**src/rtl/alu_seq_pkg.sv**
```systemverilog
// Shared encodings and the DECODE transition for the SRM ALU sequencer.
// 101/01 is handled as CMP only when the caller passes cmp_en (set from ALU_SEQ_CMP_EN).
package alu_seq_pkg;

    typedef enum logic [2:0] {
        S_WAIT,
        S_DECODE,
        S_GET_A,
        S_GET_B,
        S_EXEC,
        S_WRITE_REG,
        S_WRITE_IMM
    } state_t;

    localparam logic [1:0] VSEL_C     = 2'b00;
    localparam logic [1:0] VSEL_PC    = 2'b01;
    localparam logic [1:0] VSEL_IMM8  = 2'b10;
    localparam logic [1:0] VSEL_MDATA = 2'b11;

    localparam logic [2:0] NSEL_NONE  = 3'b000;
    localparam logic [2:0] NSEL_RM    = 3'b001;
    localparam logic [2:0] NSEL_RD    = 3'b010;
    localparam logic [2:0] NSEL_RN    = 3'b100;

    localparam logic [2:0] OPC_MOV    = 3'b110;
    localparam logic [2:0] OPC_ALU    = 3'b101;

    localparam logic [1:0] ALU_ADD    = 2'b00;
    localparam logic [1:0] ALU_SUB    = 2'b01;
    localparam logic [1:0] ALU_AND    = 2'b10;
    localparam logic [1:0] ALU_NOT    = 2'b11;

    // S_WAIT as the result means the instruction is unsupported.
    function automatic state_t decode_next(input logic [2:0] opc,
                                           input logic [1:0] op,
                                           input logic       cmp_en);
        state_t nxt;
        nxt = S_WAIT;
        if (opc == OPC_MOV) begin
            if (op == 2'b10)      nxt = S_WRITE_IMM;
            else if (op == 2'b00) nxt = S_GET_B;
        end else if (opc == OPC_ALU) begin
            case (op)
                ALU_ADD: nxt = S_GET_A;
                ALU_SUB: nxt = cmp_en ? S_GET_A : S_WAIT;
                ALU_AND: nxt = S_GET_A;
                ALU_NOT: nxt = S_GET_B;
                default: nxt = S_WAIT;
            endcase
        end
        return nxt;
    endfunction

endpackage

```
**src/rtl/alu_sequencer.sv**
```systemverilog
// Multi-cycle controller for the SRM register file / A-B-C / ALU datapath.
// ALU_SEQ_CMP_EN: when defined, 101/01 runs as CMP (status load, no writeback); otherwise illegal.
module alu_sequencer #(
    parameter int unsigned EXEC_CYCLES = 1,
    parameter int unsigned NSEL_W      = 3
) (
    input  logic              clk,
    input  logic              rst_n,
    input  logic              s,
    input  logic [2:0]        opcode,
    input  logic [1:0]        op,
    output logic              w,
    output logic [NSEL_W-1:0] nsel,
    output logic              loada,
    output logic              loadb,
    output logic              loadc,
    output logic              loads,
    output logic              asel,
    output logic              bsel,
    output logic [1:0]        vsel,
    output logic              write,
    output logic [1:0]        alu_op,
    output logic              illegal
);
    import alu_seq_pkg::*;

    if (EXEC_CYCLES < 1 || EXEC_CYCLES > 15) begin : g_bad_exec
        $error("alu_sequencer: EXEC_CYCLES must be in 1..15");
    end
    if (NSEL_W != 3) begin : g_bad_nsel
        $error("alu_sequencer: NSEL_W must be 3");
    end

`ifdef ALU_SEQ_CMP_EN
    localparam logic CMP_EN = 1'b1;
`else
    localparam logic CMP_EN = 1'b0;
`endif

    localparam logic [3:0] LAST = 4'(EXEC_CYCLES - 1);

    state_t            state_q, state_d;
    logic [3:0]        cnt_q, cnt_d;
    logic [2:0]        opc_q, opc_d;
    logic [1:0]        op_q, op_d;

    logic              w_q, w_d;
    logic [NSEL_W-1:0] nsel_q, nsel_d;
    logic              loada_q, loada_d;
    logic              loadb_q, loadb_d;
    logic              loadc_q, loadc_d;
    logic              loads_q, loads_d;
    logic              asel_q, asel_d;
    logic              bsel_q, bsel_d;
    logic [1:0]        vsel_q, vsel_d;
    logic              write_q, write_d;
    logic [1:0]        alu_op_q, alu_op_d;
    logic              illegal_q, illegal_d;

    logic              is_cmp_q;
    logic              is_mov_d, is_cmp_d, is_mvn_d, last_d;

    assign is_cmp_q = (opc_q == OPC_ALU) && (op_q == ALU_SUB);

    always_comb begin
        state_d   = state_q;
        cnt_d     = cnt_q;
        opc_d     = opc_q;
        op_d      = op_q;
        illegal_d = 1'b0;
        case (state_q)
            S_WAIT: begin
                if (s) begin
                    state_d = S_DECODE;
                    opc_d   = opcode;
                    op_d    = op;
                end
            end
            S_DECODE: begin
                state_d   = decode_next(opc_q, op_q, CMP_EN);
                illegal_d = (state_d == S_WAIT);
            end
            S_GET_A: state_d = S_GET_B;
            S_GET_B: begin
                state_d = S_EXEC;
                cnt_d   = '0;
            end
            S_EXEC: begin
                if (cnt_q == LAST) begin
                    cnt_d   = '0;
                    state_d = is_cmp_q ? S_WAIT : S_WRITE_REG;
                end else begin
                    cnt_d = cnt_q + 4'd1;
                end
            end
            S_WRITE_REG, S_WRITE_IMM: state_d = S_WAIT;
            default: state_d = S_WAIT;
        endcase
    end

    // Outputs are registered: decode them from the state about to be entered.
    assign is_mov_d = (opc_d == OPC_MOV);
    assign is_cmp_d = (opc_d == OPC_ALU) && (op_d == ALU_SUB);
    assign is_mvn_d = (opc_d == OPC_ALU) && (op_d == ALU_NOT);
    assign last_d   = (cnt_d == LAST);

    always_comb begin
        w_d      = 1'b0;
        nsel_d   = NSEL_NONE;
        loada_d  = 1'b0;
        loadb_d  = 1'b0;
        loadc_d  = 1'b0;
        loads_d  = 1'b0;
        asel_d   = 1'b0;
        bsel_d   = 1'b0;
        vsel_d   = VSEL_C;
        write_d  = 1'b0;
        alu_op_d = ALU_ADD;
        case (state_d)
            S_WAIT: w_d = 1'b1;
            S_GET_A: begin
                nsel_d  = NSEL_RN;
                loada_d = 1'b1;
            end
            S_GET_B: begin
                nsel_d  = NSEL_RM;
                loadb_d = 1'b1;
            end
            S_EXEC: begin
                asel_d   = is_mov_d || is_mvn_d;
                alu_op_d = is_mov_d ? ALU_ADD : op_d;
                loadc_d  = last_d;
                loads_d  = last_d && is_cmp_d;
            end
            S_WRITE_REG: begin
                nsel_d  = NSEL_RD;
                vsel_d  = VSEL_C;
                write_d = 1'b1;
            end
            S_WRITE_IMM: begin
                nsel_d  = NSEL_RN;
                vsel_d  = VSEL_IMM8;
                write_d = 1'b1;
            end
            default: ;
        endcase
    end

    always_ff @(posedge clk) begin
        if (!rst_n) begin
            state_q   <= S_WAIT;
            cnt_q     <= '0;
            opc_q     <= '0;
            op_q      <= '0;
            w_q       <= 1'b1;
            nsel_q    <= '0;
            loada_q   <= 1'b0;
            loadb_q   <= 1'b0;
            loadc_q   <= 1'b0;
            loads_q   <= 1'b0;
            asel_q    <= 1'b0;
            bsel_q    <= 1'b0;
            vsel_q    <= '0;
            write_q   <= 1'b0;
            alu_op_q  <= '0;
            illegal_q <= 1'b0;
        end else begin
            state_q   <= state_d;
            cnt_q     <= cnt_d;
            opc_q     <= opc_d;
            op_q      <= op_d;
            w_q       <= w_d;
            nsel_q    <= nsel_d;
            loada_q   <= loada_d;
            loadb_q   <= loadb_d;
            loadc_q   <= loadc_d;
            loads_q   <= loads_d;
            asel_q    <= asel_d;
            bsel_q    <= bsel_d;
            vsel_q    <= vsel_d;
            write_q   <= write_d;
            alu_op_q  <= alu_op_d;
            illegal_q <= illegal_d;
        end
    end

    assign w       = w_q;
    assign nsel    = nsel_q;
    assign loada   = loada_q;
    assign loadb   = loadb_q;
    assign loadc   = loadc_q;
    assign loads   = loads_q;
    assign asel    = asel_q;
    assign bsel    = bsel_q;
    assign vsel    = vsel_q;
    assign write   = write_q;
    assign alu_op  = alu_op_q;
    assign illegal = illegal_q;

endmodule

```
**config.mk**
```make
export PLATFORM = ihp-sg13g2
export DESIGN_NAME = alu_sequencer
export DESIGN_NICKNAME = d
export VERILOG_FILES = /design/src/rtl/alu_seq_pkg.sv /design/src/rtl/alu_sequencer.sv
export SDC_FILE = /design/constraint.sdc
export NUM_CORES = 1
export LEC_CHECK = 0
export CAP_MARGIN = 5
export CORE_MARGIN = 24
export CORE_UTILIZATION = 50
export DETAILED_ROUTE_END_ITERATION = 8
export DONT_BUFFER_PORTS = 1
export GPL_TIMING_DRIVEN = 0
export PLACE_DENSITY = 0.73
export SETUP_SLACK_MARGIN = 0.5
export SLEW_MARGIN = 40
export SYNTH_ARGS = -nofsm -noshare
export SYNTH_HDL_FRONTEND = slang
export SYNTH_SLANG_ARGS = --single-unit
```
**constraint.sdc**
```tcl
create_clock -name clk -period 1.6 [get_ports clk]
set_input_delay 0.08 -clock clk [delete_from_list [all_inputs] [get_ports clk]]
set_output_delay 0.08 -clock clk [all_outputs]
set_load 0.03 [all_outputs]
```
Word level (Yosys, flattened, before mapping)
Cells that the tools add are included.

operators by class
  bitwise operators = 2
  reductions and logical operators = 17
  add/sub/neg operators = 1
  multiplexer cells = 22
  eq/ne operators = 18

operators with widths
  cell                                           count
  two-way mux 3 bit                              9
  == test 3 bit, second input constant           8
  case mux 3 bit (3 select lines)                2
  case mux 3 bit (5 select lines)                1
  == test 3 x 2 -> 1 bit, second input constant  4
  zero test 3 bit                                3
  zero test 4 bit                                2
  two-way mux 2 bit                              4
  case mux 4 bit (2 select lines)                1
  == test 2 bit, second input constant           3
  OR reduction 2 bit                             3
  adder 4 x 1 -> 4 bit, second input constant    1
  == test 2 x 1 -> 1 bit, second input constant  2
  logical AND 1 bit                              4
  two-way mux 1 bit                              4
  two-way mux 4 bit                              1
  AND reduction 2 bit                            2
  == test 3 x 1 -> 1 bit, second input constant  1
  OR reduction 3 bit                             1
  zero test 2 bit                                1
  inverter 1 bit                                 2
  logical OR 1 bit                               1

word-level totals
  register bits after elaboration = 27
  input port bits = 8
  word-level logic and storage cells = 75

Longest topological paths before layout
Gate-level depths: netlist of the first run.

  word-level depth = 10
  mapped depth = 8
  depth with buffers taken out = 6

Worst setup path after synthesis of the first run
OpenSTA, ideal clock, no wires.

  path type = register to register
  start = register opc_q[0]
  end = register alu_op_q[0] (netlist: alu_op[0])
  arrival = 966 ps
  setup time = 144 ps
  setup slack = 490 ps
  cell stages (with the launch flop) = 6
  clock period less this slack = 1,110 ps
  required time = 1,456 ps
  cells stage by stage = dfrbpq_1 nor2b_2 nand4_1 a21oi_2 nand4_1 nor4_1

between the ends
  longest elaborated chain between the ends = 8

RTL lines
  what                                                           RTL line                                  text
  start, declared                                                alu_sequencer.sv:44                       logic [2:0] opc_q, opc_d;
  start signal, assigned                                         alu_sequencer.sv:170                      opc_q <= opc_d;
  == test 3 bit                                                  alu_seq_pkg.sv:42, alu_sequencer.sv:63
  two-way mux 3 bit / logical AND 1 bit (equally long branches)  alu_seq_pkg.sv:42, alu_sequencer.sv:63
  two-way mux 3 bit, on equally long branches                    alu_seq_pkg.sv:39, alu_sequencer.sv:91
  two-way mux 3 bit, on equally long branches                    alu_sequencer.sv:71, alu_sequencer.sv:89
  case mux 3 bit (5 select lines)                                alu_sequencer.sv:71                       case (state_q)
  == test 3 bit                                                  alu_sequencer.sv:119                      case (state_d)
  inverter 1 bit (no line)                                       n/a
  OR reduction 3 bit (no line) *                                 n/a
  end signal, assigned                                           alu_sequencer.sv:182                      alu_op_q <= alu_op_d;
  end, declared                                                  alu_sequencer.sv:57                       logic [1:0] alu_op_q, alu_op_d;

Mark *: on every way between the ends. The rest lies on a longest branch, timed or not. The select of a mux whose other input is x is not followed.
A chain may end at the register's enable or synchronous reset.

Worst setup path in the final report of the first run
  start = register state_q[1]
  end = register loads_q (netlist: loads)

between the ends
  longest elaborated chain between the ends = 5

RTL lines
  what                                                                                     RTL line              text
  start, declared                                                                          alu_sequencer.sv:42   state_t state_q, state_d;
  start signal, assigned                                                                   alu_sequencer.sv:168  state_q <= state_d;
  parallel branches: the longest is 5 deep, another holds case mux 3 bit (5 select lines)  n/a
  end signal, assigned                                                                     alu_sequencer.sv:177  loads_q <= loads_d;
  end, declared                                                                            alu_sequencer.sv:52   logic loads_q, loads_d;

Parallel ways; which one is timed is not known.

==> results of run 1 <==
## Yosys cell counts (2+ instances only)
| library cell | n |
|---|---|
| dfrbpq_1 | 26 |
| a21o_1 | 3 |
| and3_1 | 3 |
| nor2_2 | 2 |
| nand4_1 | 4 |
| nand2b_1 | 5 |
| nand3b_1 | 3 |
| nor2b_1 | 5 |
| or4_1 | 2 |
| nand3_1 | 7 |
| inv_1 | 11 |
| buf_1 | 4 |
| and2_1 | 10 |
| o21ai_1 | 11 |
| a221oi_1 | 3 |
| nor2_1 | 9 |
| or2_2 | 2 |
| nor3_1 | 3 |
| a22oi_1 | 4 |
| nor4_1 | 6 |
| a21oi_1 | 7 |
| nand2_1 | 9 |
## flip-flops by register name (all words and copies together), names as in the netlist
name / flops
loadc: 1
w: 1
loads: 1
opc_q: 3
illegal: 1
cnt_q: 4
loadb: 1
write: 1
alu_op: 2
state_q: 3
asel: 1
vsel: 1
nsel: 3
loada: 1
op_q: 2
## area by class of cell
type / instances / area, um2
sequential: 26 / 1280
fill: 198 / 1230
multi-input combinational: 103 / 1110
timing repair buffer: 36 / 394
tie: 28 / 203
buffer: 6 / 114
inverter: 12 / 85.3
clock buffer: 5 / 72.6
clock inverter: 2 / 10.9
## worst register-to-register path, stage delays in order (launching register included)
cell	delay [ns]
dfrbpq_2	0.21
buf_16	0.08
buf_16	0.06
buf_8	0.06
or2_2	0.10
o21ai_1	0.12
a221oi_1	0.19
nand4_1	0.19
nor3_2	0.12
## repair_timing
action / CTS / global route
setup buffers: 24 / 7
cloned: 0 / 0
gates resized for setup: 24 / 18
pin swaps: 20 / 23
endpoints found under the setup margin: 18 / 18
## where the power goes
part | switching, mW | total, mW | internal [mW]
Combinational | 0.0597 | 0.0995 | 0.0397
Sequential | 0.0133 | 0.903 | 0.889
Clock | 0.137 | 0.257 | 0.119
## per-layer routing
layer	share of wire, %	wire length, um	vias to the layer above	track usage (%)
Metal5	0	0	-	0
Metal4	9.6	499	0	0.334
Metal3	40	2080	87	7.01
Metal2	50	2610	592	13.5
Metal1	-	-	653	-
## worst max path at each step
stage | startpoint | endpoint | slack, ns
after floorplan | opc_q[0]$_SDFF_PN0_ | alu_op[0]$_SDFF_PP0_ | 0.50
after global placement | state_q[0]$_SDFF_PN0_ | alu_op[0]$_SDFF_PP0_ | 0.30
after detailed placement | state_q[1]$_SDFF_PN0_ | loads$_SDFF_PN0_ | 0.11
after CTS | state_q[1]$_SDFF_PN0_ | loads$_SDFF_PN0_ | 0.34
after global routing | state_q[1]$_SDFF_PN0_ | asel$_SDFF_PN0_ | 0.23
final | state_q[1]$_SDFF_PN0_ | loads$_SDFF_PN0_ | 0.33
## cells by family (layout without fill, tap and decap cells)
family	count (synthesis)	after routing	synth area share [%]
other	2	28	0.584
AO/OA/AOI/OAI	29	29	12.2
AND/OR/NAND/NOR	73	73	28.3
flip-flops	26	26	51.3
buffers and inverters	18	61	7.09
XOR/XNOR	1	1	0.584
## metrics by stage
step                cell area [um2]  power (mW)  std cells  hold WS [ns]
floorplan                      2670       0.966        175         0.237
global placement               2670       0.978        175         0.262
detailed placement             2710       0.983        180         0.268
CTS                            3120        1.25        211        0.0689
global route                   3270        1.30        218        0.0965
finish                         3270        1.26        218        0.0825
==> impl_summary.txt, run 1 <==
----------------------------------------------------
[Setup path]
  Endpoint arrival time on the critical path ... 1.33 ns
  Chain of cells forming the critical path ... buf_16 > buf_16 > buf_8 > or2_2 > o21ai_1 > a221oi_1 > nand4_1 > nor3_2
  Delay of the slowest critical-path stage ... 0.21 ns
  Crit path depth ... 8
  Crit Path Max Fanout ... 5
  Launching element type of the critical path ... register
  Crit-path slowest cell ... dfrbpq_2
  Crit-path leading delay family ... simple AND/OR/NAND/NOR gates
  Start-to-end type of the worst setup path ... reg2reg
  Count of buffering cells on the critical path with inverters included ... 3
  R2r worst-path depth ... 8
  Slack of the worst reg-to-reg path ... 0.33 ns
  Worst flop-to-flop path endpoint ... loads$_SDFF_PN0_
  Capturing element type of the critical path ... register
  Worst flop-to-flop path startpoint ... state_q[1]$_SDFF_PN0_
  Cell seen most often among critical-path stages ... buf_16
  Required time reported for the critical path endpoint ... 1.66 ns

[Global routing]
  Pin count of the biggest net entering global routing ... 9
  Number of antenna violations at the first check in global routing ... 0
  First-pass GRT wire length ... 7810 um
  Global route total overflow ... 0
  Global Route Usage Sum ... 5.01%
  Vias in the first global route ... 1257

[Drt]
  Via count ... 1332
  Violation count after the first detailed-routing iteration ... 132
  Final routed wire length divided by cell count ... 23.8 um
  Wirelength, routed ... 5190 um
  Remaining antenna violation count ... 0
  Iteration count of the initial detailed-routing pass ... 4
  Via/cell ratio ... 6.11
  DRC violations left ... 0

[Final layout]
  Share of cells above drive strength 1 ... 22.0%
  Top library cells by usage in the layout, fill and taps aside ... buf_1, tiehi, dfrbpq_1
  Area overhead of the layout relative to synthesis ... 31.7%
  Post-layout nets ... 226
  Leading cell type in the layout, fill and taps excluded ... buf_1
  Number of antenna diodes ... 0
  Fin util ... 72.6%

[STA]
  Transition time of the tightest slew-check pin ... 0.224 ns
  Peak clock frequency supported by timing ... 788 MHz
  Slew Limit Headroom ... 91.1%
  Setup repair after global routing missed its margin ... true
  Number of max-slew violations in the final report ... 0
  Setup violators final ... 0
  Sum Neg Setup Slack ... 0 ns
  Fin crit share ... 79.3%
  Number of failing hold endpoints at the final stage ... 0
  Clock tree skew after final layout ... 0.00849 ns
  Number of max-fanout violations in the final report ... 0
  Min cycle time layout ... 1.27 ns
  PnR worst setup slack ... 0.331 ns

[Power]
  Static power due to leakage ... 100 nW
  Power density cells ... 385 nW/um2
  IR drop worst, VDD ... 3.50 mV

[Clock tree]
  CTS tree ... built
  Number of buffers created by CTS ... 5
  Number of H-tree levels ... 2
  TritonCTS Sinks ... 26
  Number of hold buffers added after cts ... 0
  Worst-skew pair later-pin latency ... 0.20 ns
  CTS max path bufs ... 2
  Library cell used as clock root buffer ... buf_4
  Clock transition at the registers of the reported paths ... 0.05 ns

[Run]
  Total of max-cap violations ... 0

[Synth]
  Most common flop cell mapped by yosys ... dfrbpq_1
  Yosys top cell by area ... dfrbpq_1
  Average size of a mapped cell ... 16.7 um2
  Area share of the leading cell type in the synthesized netlist ... 51.3%
  Post-synthesis cell count ... 149
  Share of synthesized area occupied by flip-flops and latches ... 51.3%
  Post-synthesis cell type count ... 32
  Flip-flop and latch count after synthesis ... 26
  Yosys warning total ... 1
  Netlist area before placement ... 2480 um2
  Top cells by area, synth ... dfrbpq_1, o21ai_1, and2_1, nand2_1, nor2_1

[Hold path]
  Worst min-delay path startpoint ... rst_n
  Worst Hold End ... w$_SDFF_PN1_
  Path category of the worst min-delay check ... in2reg
  Number of stages on the worst hold path ... 2

[Die]
  Horizontal die dimension ... 118 um
  Well-Tap Cells ... 0
  Chip height ... 118 um
  Placeable core area ... 4500 um2
  Boundary pin count ... 24
  Number of cell rows ... 17
  Total die area ... 14000 um2
  Initial standard-cell utilization of the core ... 55.2%

[Place]
  Detailed-placement wirelength estimate ... 3630 um
  Port bufs ... 0
  Placer's final routability congestion estimate ... 0.494
  Worst slack after detailed placement ... 0.111 ns

[Run status]
  Status ... finished clean

----------------------------------------------------
Note: power is estimated with default switching activity, not from simulation.
==> run 2: changes to the inputs <==
--- a/config.mk
+++ b/config.mk
@@ -11,7 +11,7 @@
 export DETAILED_ROUTE_END_ITERATION = 8
 export DONT_BUFFER_PORTS = 1
 export GPL_TIMING_DRIVEN = 0
-export PLACE_DENSITY = 0.73
+export PLACE_DENSITY = 0.75
 export SETUP_SLACK_MARGIN = 0.5
 export SLEW_MARGIN = 40
 export SYNTH_ARGS = -nofsm -noshare
==> constraint.sdc (replaced) <==
create_clock -name clk -period 1.15 [get_ports clk]
set_input_delay 0.0575 -clock clk [delete_from_list [all_inputs] [get_ports clk]]
set_output_delay 0.0575 -clock clk [all_outputs]
set_load 0.03 [all_outputs]
==> impl_summary.txt, run 2 (synthesis gave the netlist of run 1 again) <==
----------------------------------------------------
[Die]
  Boundary pin count ... 24 (unchanged)
  Number of cell rows ... 17 (unchanged)
  Well-Tap Cells ... 0 (unchanged)
  Chip height ... 118 um (unchanged)
  Initial standard-cell utilization of the core ... 55.2% (unchanged)
  Total die area ... 14000 um2 (unchanged)
  Horizontal die dimension ... 118 um (unchanged)
  Placeable core area ... 4500 um2 (unchanged)

[Setup path]
  Slack of the worst reg-to-reg path ... -0.16 ns (-0.49 ns)
  Worst flop-to-flop path startpoint ... state_q[1]$_SDFF_PN0_
  Start-to-end type of the worst setup path ... reg2reg
  Launching element type of the critical path ... register
  Crit Path Max Fanout ... 8 (+3)
  Endpoint arrival time on the critical path ... 1.37 ns (+0.04 ns)
  Capturing element type of the critical path ... register
  Worst flop-to-flop path endpoint ... loads$_SDFF_PN0_
  Required time reported for the critical path endpoint ... 1.21 ns (-0.45 ns)
  R2r worst-path depth ... 7 (-1)

[STA]
  Number of max-slew violations in the final report ... 0 (unchanged)
  Number of max-fanout violations in the final report ... 0 (unchanged)
  Fin crit share ... 114% (+35 points)
  Slew Limit Headroom ... 90.2% (-0.90 points)
  PnR worst setup slack ... -0.164 ns (-0.494 ns)
  Min cycle time layout ... 1.31 ns (+0.0445 ns)
  Transition time of the tightest slew-check pin ... 0.246 ns (+0.0226 ns)
  Sum Neg Setup Slack ... -0.997 ns (-0.997 ns)
  Clock tree skew after final layout ... 0.00883 ns (+0.000339 ns)
  Peak clock frequency supported by timing ... 761 MHz (-3.4%)
  Setup violators final ... 13 (+13)
  Number of failing hold endpoints at the final stage ... 0 (unchanged)
  Setup repair after global routing missed its margin ... true

[Hold path]
  Path category of the worst min-delay check ... in2reg
  Worst Hold End ... loads$_SDFF_PN0_
  Number of stages on the worst hold path ... 3 (+1)
  Worst min-delay path startpoint ... op[1]

[Drt]
  Wirelength, routed ... 6850 um (+32%)
  Via count ... 1582 (+19%)
  Routed length on Metal3 ... 2490 um (+20%)
  Metal4 routed WL ... 1200 um (+140%)
  Violation count after the first detailed-routing iteration ... 201 (+52%)
  Final routed wire length divided by cell count ... 27.0 um (+13%)
  Iteration count of the initial detailed-routing pass ... 4 (unchanged)
  Via/cell ratio ... 6.23 (+1.9%)
  Metal2 wire length ... 3140 um (+20%)
  DRC violations left ... 0 (unchanged)
  Remaining antenna violation count ... 0 (unchanged)

[Clock tree]
  CTS max path bufs ... 2 (unchanged)
  Clock transition at the registers of the reported paths ... 0.05 ns (about the same)
  Worst-skew pair later-pin latency ... 0.20 ns (about the same)
  Number of hold buffers added after cts ... 0 (unchanged)
  Number of H-tree levels ... 2 (unchanged)
  Library cell used as clock root buffer ... buf_4
  CTS tree ... built
  Number of buffers created by CTS ... 5 (unchanged)
  TritonCTS Sinks ... 26 (unchanged)

[Final layout]
  Number of antenna diodes ... 0 (unchanged)
  Non-filler cells, final ... 254 (+17%)
  Register with the most flip-flops ... cnt_q
  Area of the multi-input gates ... 1180 um2 (+6.5%)
  Leading cell type in the layout, fill and taps excluded ... buf_1
  Post-layout nets ... 261 (+15%)
  Area overhead of the layout relative to synthesis ... 48.7%
  Number of flip-flops under the largest register name ... 4 (unchanged)
  Number of filler cells placed in the layout ... 152 (-23%)
  Register Area ... 1290 um2 (+0.71%)
  Share of cells above drive strength 1 ... 33.9% (+12 points)
  Top library cells by usage in the layout, fill and taps aside ... buf_1, tiehi, dfrbpq_1, buf_2, o21ai_1

[Run status]
  Status ... finished, violations left
  Violations in the final reports ... negative setup slack

[Power]
  Power density cells ... 491 nW/um2 (+28%)
  Static power due to leakage ... 85.1 nW (-15%)
  IR drop worst, VDD ... 4.75 mV (+36%)

[Global routing]
  Vias in the first global route ... 1405 (+12%)
  Global route total overflow ... 0 (unchanged)
  Pin count of the biggest net entering global routing ... 9 (unchanged)
  First-pass GRT wire length ... 9550 um (+22%)
  Global Route Usage Sum ... 6.25% (+1.2 points)
  Number of antenna violations at the first check in global routing ... 0 (unchanged)

[Run]
  Total of max-cap violations ... 0 (unchanged)

[Place]
  Placer's final routability congestion estimate ... 0.488 (-1.2%)
  Port bufs ... 0 (unchanged)
  Worst slack after detailed placement ... -0.336 ns (-0.447 ns)
  Detailed-placement wirelength estimate ... 3610 um (-0.50%)
  Placed Cells ... 180 (unchanged)

----------------------------------------------------
[run 2: cell count changes in the layout (fill, tap and decap cells not counted), sizes merged]
| cell | change |
|---|---|
| buf | +36 |
[run 2: worst max path at each step]
stage,start,to,slack [ns],cells past startpoint
3_3_place_gp,state_q[0]$_SDFF_PN0_,alu_op[0]$_SDFF_PP0_,-0.08,5
2_1_floorplan,opc_q[0]$_SDFF_PN0_,asel$_SDFF_PN0_,0.09,5
4_1_cts,state_q[1]$_SDFF_PN0_,alu_op[1]$_SDFF_PP0_,-0.006,9
6_report,state_q[1]$_SDFF_PN0_,loads$_SDFF_PN0_,-0.16,7
5_1_grt,state_q[1]$_SDFF_PN0_,loads$_SDFF_PN0_,-0.20,7
3_5_place_dp,state_q[2]$_SDFF_PN0_,asel$_SDFF_PN0_,-0.34,7
[run 2: stage by stage]
stage          utilization, %  hold slack, ns  cell area [um2]  power (mW)
6_report                 82.0          0.0437             3690        1.82
5_1_grt                  82.0          0.0252             3690        1.88
2_1_floorplan               -           0.220             2710        1.35
4_1_cts                  77.4          0.0291             3490        1.79
3_5_place_dp             60.9           0.245             2740        1.37
3_3_place_gp             60.1           0.246             2710        1.37
[run 2: area by class of cell]
type,count,area share (%)
inverter,12,2.36
clock inverter,2,0.295
buffer,6,3.09
multi-input combinational,103,32.0
clock buffer,6,2.16
tie,28,5.50
sequential,26,35.0
timing repair buffer,71,19.6
[run 2: worst max-delay path, stage by stage (launching register included)]
cell	delay (ns)
dfrbpq_2	0.21
buf_16	0.08
nor2_2	0.09
buf_8	0.11
nand3_1	0.15
a221oi_1	0.25
nand4_1	0.19
nor3_1	0.10
[run 2: what timing repair did]
item | CTS | global route
pin swaps | 34 | 29
setup endpoints to repair | 26 | 26
setup buffers | 52 | 14
resized for setup | 48 | 23
endpoints found under the hold margin | 0 | 0
[run 2: routing by layer]
layer / track usage [%] / vias to the layer above / share of wire (%)
Metal4: 0.735 / 2 / 18
Metal5: 0 / - / 0.20
Metal3: 8.27 / 167 / 36
Metal1: - / 716 / -
Metal2: 17.2 / 697 / 46
[run 2: where the power goes]
part / switching (mW) / internal, mW
Combinational: 0.107 / 0.0790
Clock: 0.197 / 0.176
Sequential: 0.0177 / 1.24
==> run 3: changes to the inputs <==
--- a/config.mk
+++ b/config.mk
@@ -5,13 +5,13 @@
 export SDC_FILE = /design/constraint.sdc
 export NUM_CORES = 1
 export LEC_CHECK = 0
+export BUFFER_PORTS_ARGS = -buffer_cell sg13g2_buf_2
 export CAP_MARGIN = 5
 export CORE_MARGIN = 24
 export CORE_UTILIZATION = 50
 export DETAILED_ROUTE_END_ITERATION = 8
-export DONT_BUFFER_PORTS = 1
 export GPL_TIMING_DRIVEN = 0
-export PLACE_DENSITY = 0.75
+export PLACE_DENSITY = 0.81
 export SETUP_SLACK_MARGIN = 0.5
 export SLEW_MARGIN = 40
 export SYNTH_ARGS = -nofsm -noshare
==> impl_summary.txt, run 3 (synthesis gave the netlist of run 1 again) <==
----------------------------------------------------
[Clock tree]
  Library cell used as clock root buffer ... buf_4
  Number of buffers created by CTS ... 5 (unchanged)
  CTS tree ... built
  Worst-skew pair later-pin latency ... 0.20 ns (about the same)
  CTS max path bufs ... 2 (unchanged)
  Number of hold buffers added after cts ... 0 (unchanged)
  Clock transition at the registers of the reported paths ... 0.05 ns (about the same)
  TritonCTS Sinks ... 26 (unchanged)
  Number of H-tree levels ... 2 (unchanged)

[Final layout]
  Area overhead of the layout relative to synthesis ... 46.2%
  Post-layout nets ... 249 (-4.6%)
  Area of the multi-input gates ... 1160 um2 (-2.2%)
  Share of cells above drive strength 1 ... 37.6% (+3.7 points)
  Post-layout instance area ... 3630 um2 (-1.7%)
  Top library cells by usage in the layout, fill and taps aside ... buf_2, buf_1, tiehi
  Register Area ... 1290 um2 (unchanged)
  Register with the most flip-flops ... cnt_q
  Number of filler cells placed in the layout ... 167 (+9.9%)
  Leading cell type in the layout, fill and taps excluded ... buf_2
  Number of antenna diodes ... 0 (unchanged)
  Number of flip-flops under the largest register name ... 4 (unchanged)

[STA]
  Setup violators final ... 11 (-2)
  Slew Limit Headroom ... 90.8% (+0.67 points)
  Setup repair after global routing missed its margin ... true
  Transition time of the tightest slew-check pin ... 0.230 ns (-0.0168 ns)
  Fin crit share ... 108% (-5.8 points)
  Min cycle time layout ... 1.25 ns (-0.0664 ns)
  Number of max-slew violations in the final report ... 0 (unchanged)
  Clock tree skew after final layout ... 0.00620 ns (-0.00263 ns)
  PnR worst setup slack ... -0.0974 ns (+0.0664 ns)
  Worst hold slack after final layout ... 0.0392 ns (-0.00456 ns)
  Peak clock frequency supported by timing ... 802 MHz (+5.3%)
  Number of max-fanout violations in the final report ... 0 (unchanged)
  Number of failing hold endpoints at the final stage ... 0 (unchanged)

[Die]
  Placeable core area ... 4500 um2 (unchanged)
  Boundary pin count ... 24 (unchanged)
  Well-Tap Cells ... 0 (unchanged)
  Total die area ... 14000 um2 (unchanged)
  Initial standard-cell utilization of the core ... 55.2% (unchanged)
  Number of cell rows ... 17 (unchanged)
  Chip height ... 118 um (unchanged)
  Horizontal die dimension ... 118 um (unchanged)

[Drt]
  Wirelength, routed ... 5890 um (-14%)
  DRC violations left ... 0 (unchanged)
  Via count ... 1403 (-11%)
  Violation count after the first detailed-routing iteration ... 124 (-38%)
  Metal4 routed WL ... 655 um (-46%)
  Metal2 wire length ... 3150 um (+0.25%)
  Via/cell ratio ... 5.80 (-6.9%)
  Routed length on Metal3 ... 2090 um (-16%)
  Final routed wire length divided by cell count ... 24.3 um (-9.8%)
  Remaining antenna violation count ... 0 (unchanged)
  Iteration count of the initial detailed-routing pass ... 4 (unchanged)

[Power]
  IR drop worst, VDD ... 6.81 mV (+43%)
  Static power due to leakage ... 87.4 nW (+2.7%)
  Power density cells ... 493 nW/um2 (+0.43%)

[Setup path]
  Cell seen most often among critical-path stages ... buf_16
  Count of buffering cells on the critical path with inverters included ... 5 (+3)
  Crit-path slowest cell ... or4_1
  Crit-path leading delay family ... simple AND/OR/NAND/NOR gates
  Endpoint arrival time on the critical path ... 1.32 ns (-0.05 ns)
  Capturing element type of the critical path ... register
  Required time reported for the critical path endpoint ... 1.22 ns (about the same)
  Launching element type of the critical path ... register
  Start-to-end type of the worst setup path ... reg2reg
  Chain of cells forming the critical path ... buf_16 > buf_2 > buf_16 > buf_8 > nand2b_1 > or4_1 > buf_1 > a21o_1 > nor3_2
  Slack of the worst reg-to-reg path ... -0.1 ns (+0.07 ns)
  Crit Path Max Fanout ... 3 (-5)
  Delay of the slowest critical-path stage ... 0.23 ns (-0.02 ns)

[Global routing]
  Gr busiest metal ... Metal2
  Number of antenna violations at the first check in global routing ... 0 (unchanged)
  Global route total overflow ... 0 (unchanged)
  Global Route Usage Sum ... 5.64% (-0.61 points)
  Metal4 track demand over resource ... 0.234% (-0.50 points)
  Grt Metal2 use ... 16.2% (-1.0 points)
  First-pass GRT wire length ... 8590 um (-10%)
  Grt Metal3 use ... 7.27% (-1.0 points)
  Vias in the first global route ... 1306 (-7.0%)
  Pin count of the biggest net entering global routing ... 9 (unchanged)

[Place]
  Placer's final routability congestion estimate ... 0.489 (+0.18%)
  Detailed-placement wirelength estimate ... 3720 um (+2.9%)
  Port bufs ... 20 (+20)
  Instance area after placement ... 2920 um2 (+6.6%)

[Run status]
  Status ... finished, violations left
  Violations in the final reports ... negative setup slack

[Run]
  Total of max-cap violations ... 0 (unchanged)

[Hold path]
  Path category of the worst min-delay check ... in2reg

----------------------------------------------------
run 3: what timing repair did:
item                       in CTS  in global routing
setup endpoints to repair      26                 26
setup buffers                  23                 11
cloned                          0                  0
pin swaps                      23                 20
resized for setup              40                 16
run 3: through the flow:
step / power (mW) / setup slack (ns) / setup TNS (ns) / std cells / util (%)
finish: 1.79 / -0.0974 / -0.615 / 242 / 80.6
global route: 1.85 / -0.157 / -1.52 / 242 / 80.6
detailed placement: 1.38 / -0.298 / -1.82 / 200 / 64.9
floorplan: 1.35 / 0.0879 / 0 / 175 / -
global placement: 1.38 / -0.114 / -0.472 / 195 / 64.1
CTS: 1.78 / -0.0210 / -0.0557 / 231 / 76.4
run 3: per-layer routing:
metal   vias up  part of all wire [%]
Metal1      696                     -
Metal2      617                    53
Metal3       88                    35
Metal4        2                    11
Metal5        -                     0
run 3: area by class of cell:
| type | count | share of cell area [%] |
|---|---|---|
| Buffer | 6 | 3.15 |
| Clock buffer | 6 | 2.20 |
| Clock inverter | 2 | 0.300 |
| Inverter | 12 | 2.40 |
| Multi-Input combinational cell | 103 | 31.8 |
| Sequential cell | 26 | 35.6 |
| Tie cell | 28 | 5.60 |
| Timing Repair Buffer | 59 | 18.9 |
run 3: worst paths after layout:
| check | startpoint | to | cells after the start |
|---|---|---|---|
| min reg2reg | cnt_q[0]$_SDFF_PN0_ | cnt_q[0]$_SDFF_PN0_ | 2 |
| min | rst_n | nsel[1]$_SDFF_PN0_ | 2 |
| max | state_q[1]$_SDFF_PN0_ | loada$_SDFF_PN0_ | 9 |
| max reg2reg | state_q[1]$_SDFF_PN0_ | loada$_SDFF_PN0_ | 9 |
run 3: power by group:
part | switching, mW | internal (mW)
registers | 0.0150 | 1.24
logic | 0.0949 | 0.0686
clock network | 0.198 | 0.176
run 3: worst reg2reg max path, stage by stage (launching register included):
cell and delay, ns:
dfrbpq_2 0.20, buf_16 0.08, buf_2 0.09, buf_16 0.08, buf_8 0.07, nand2b_1 0.08
or4_1 0.23, buf_1 0.08, a21o_1 0.14, nor3_2 0.09
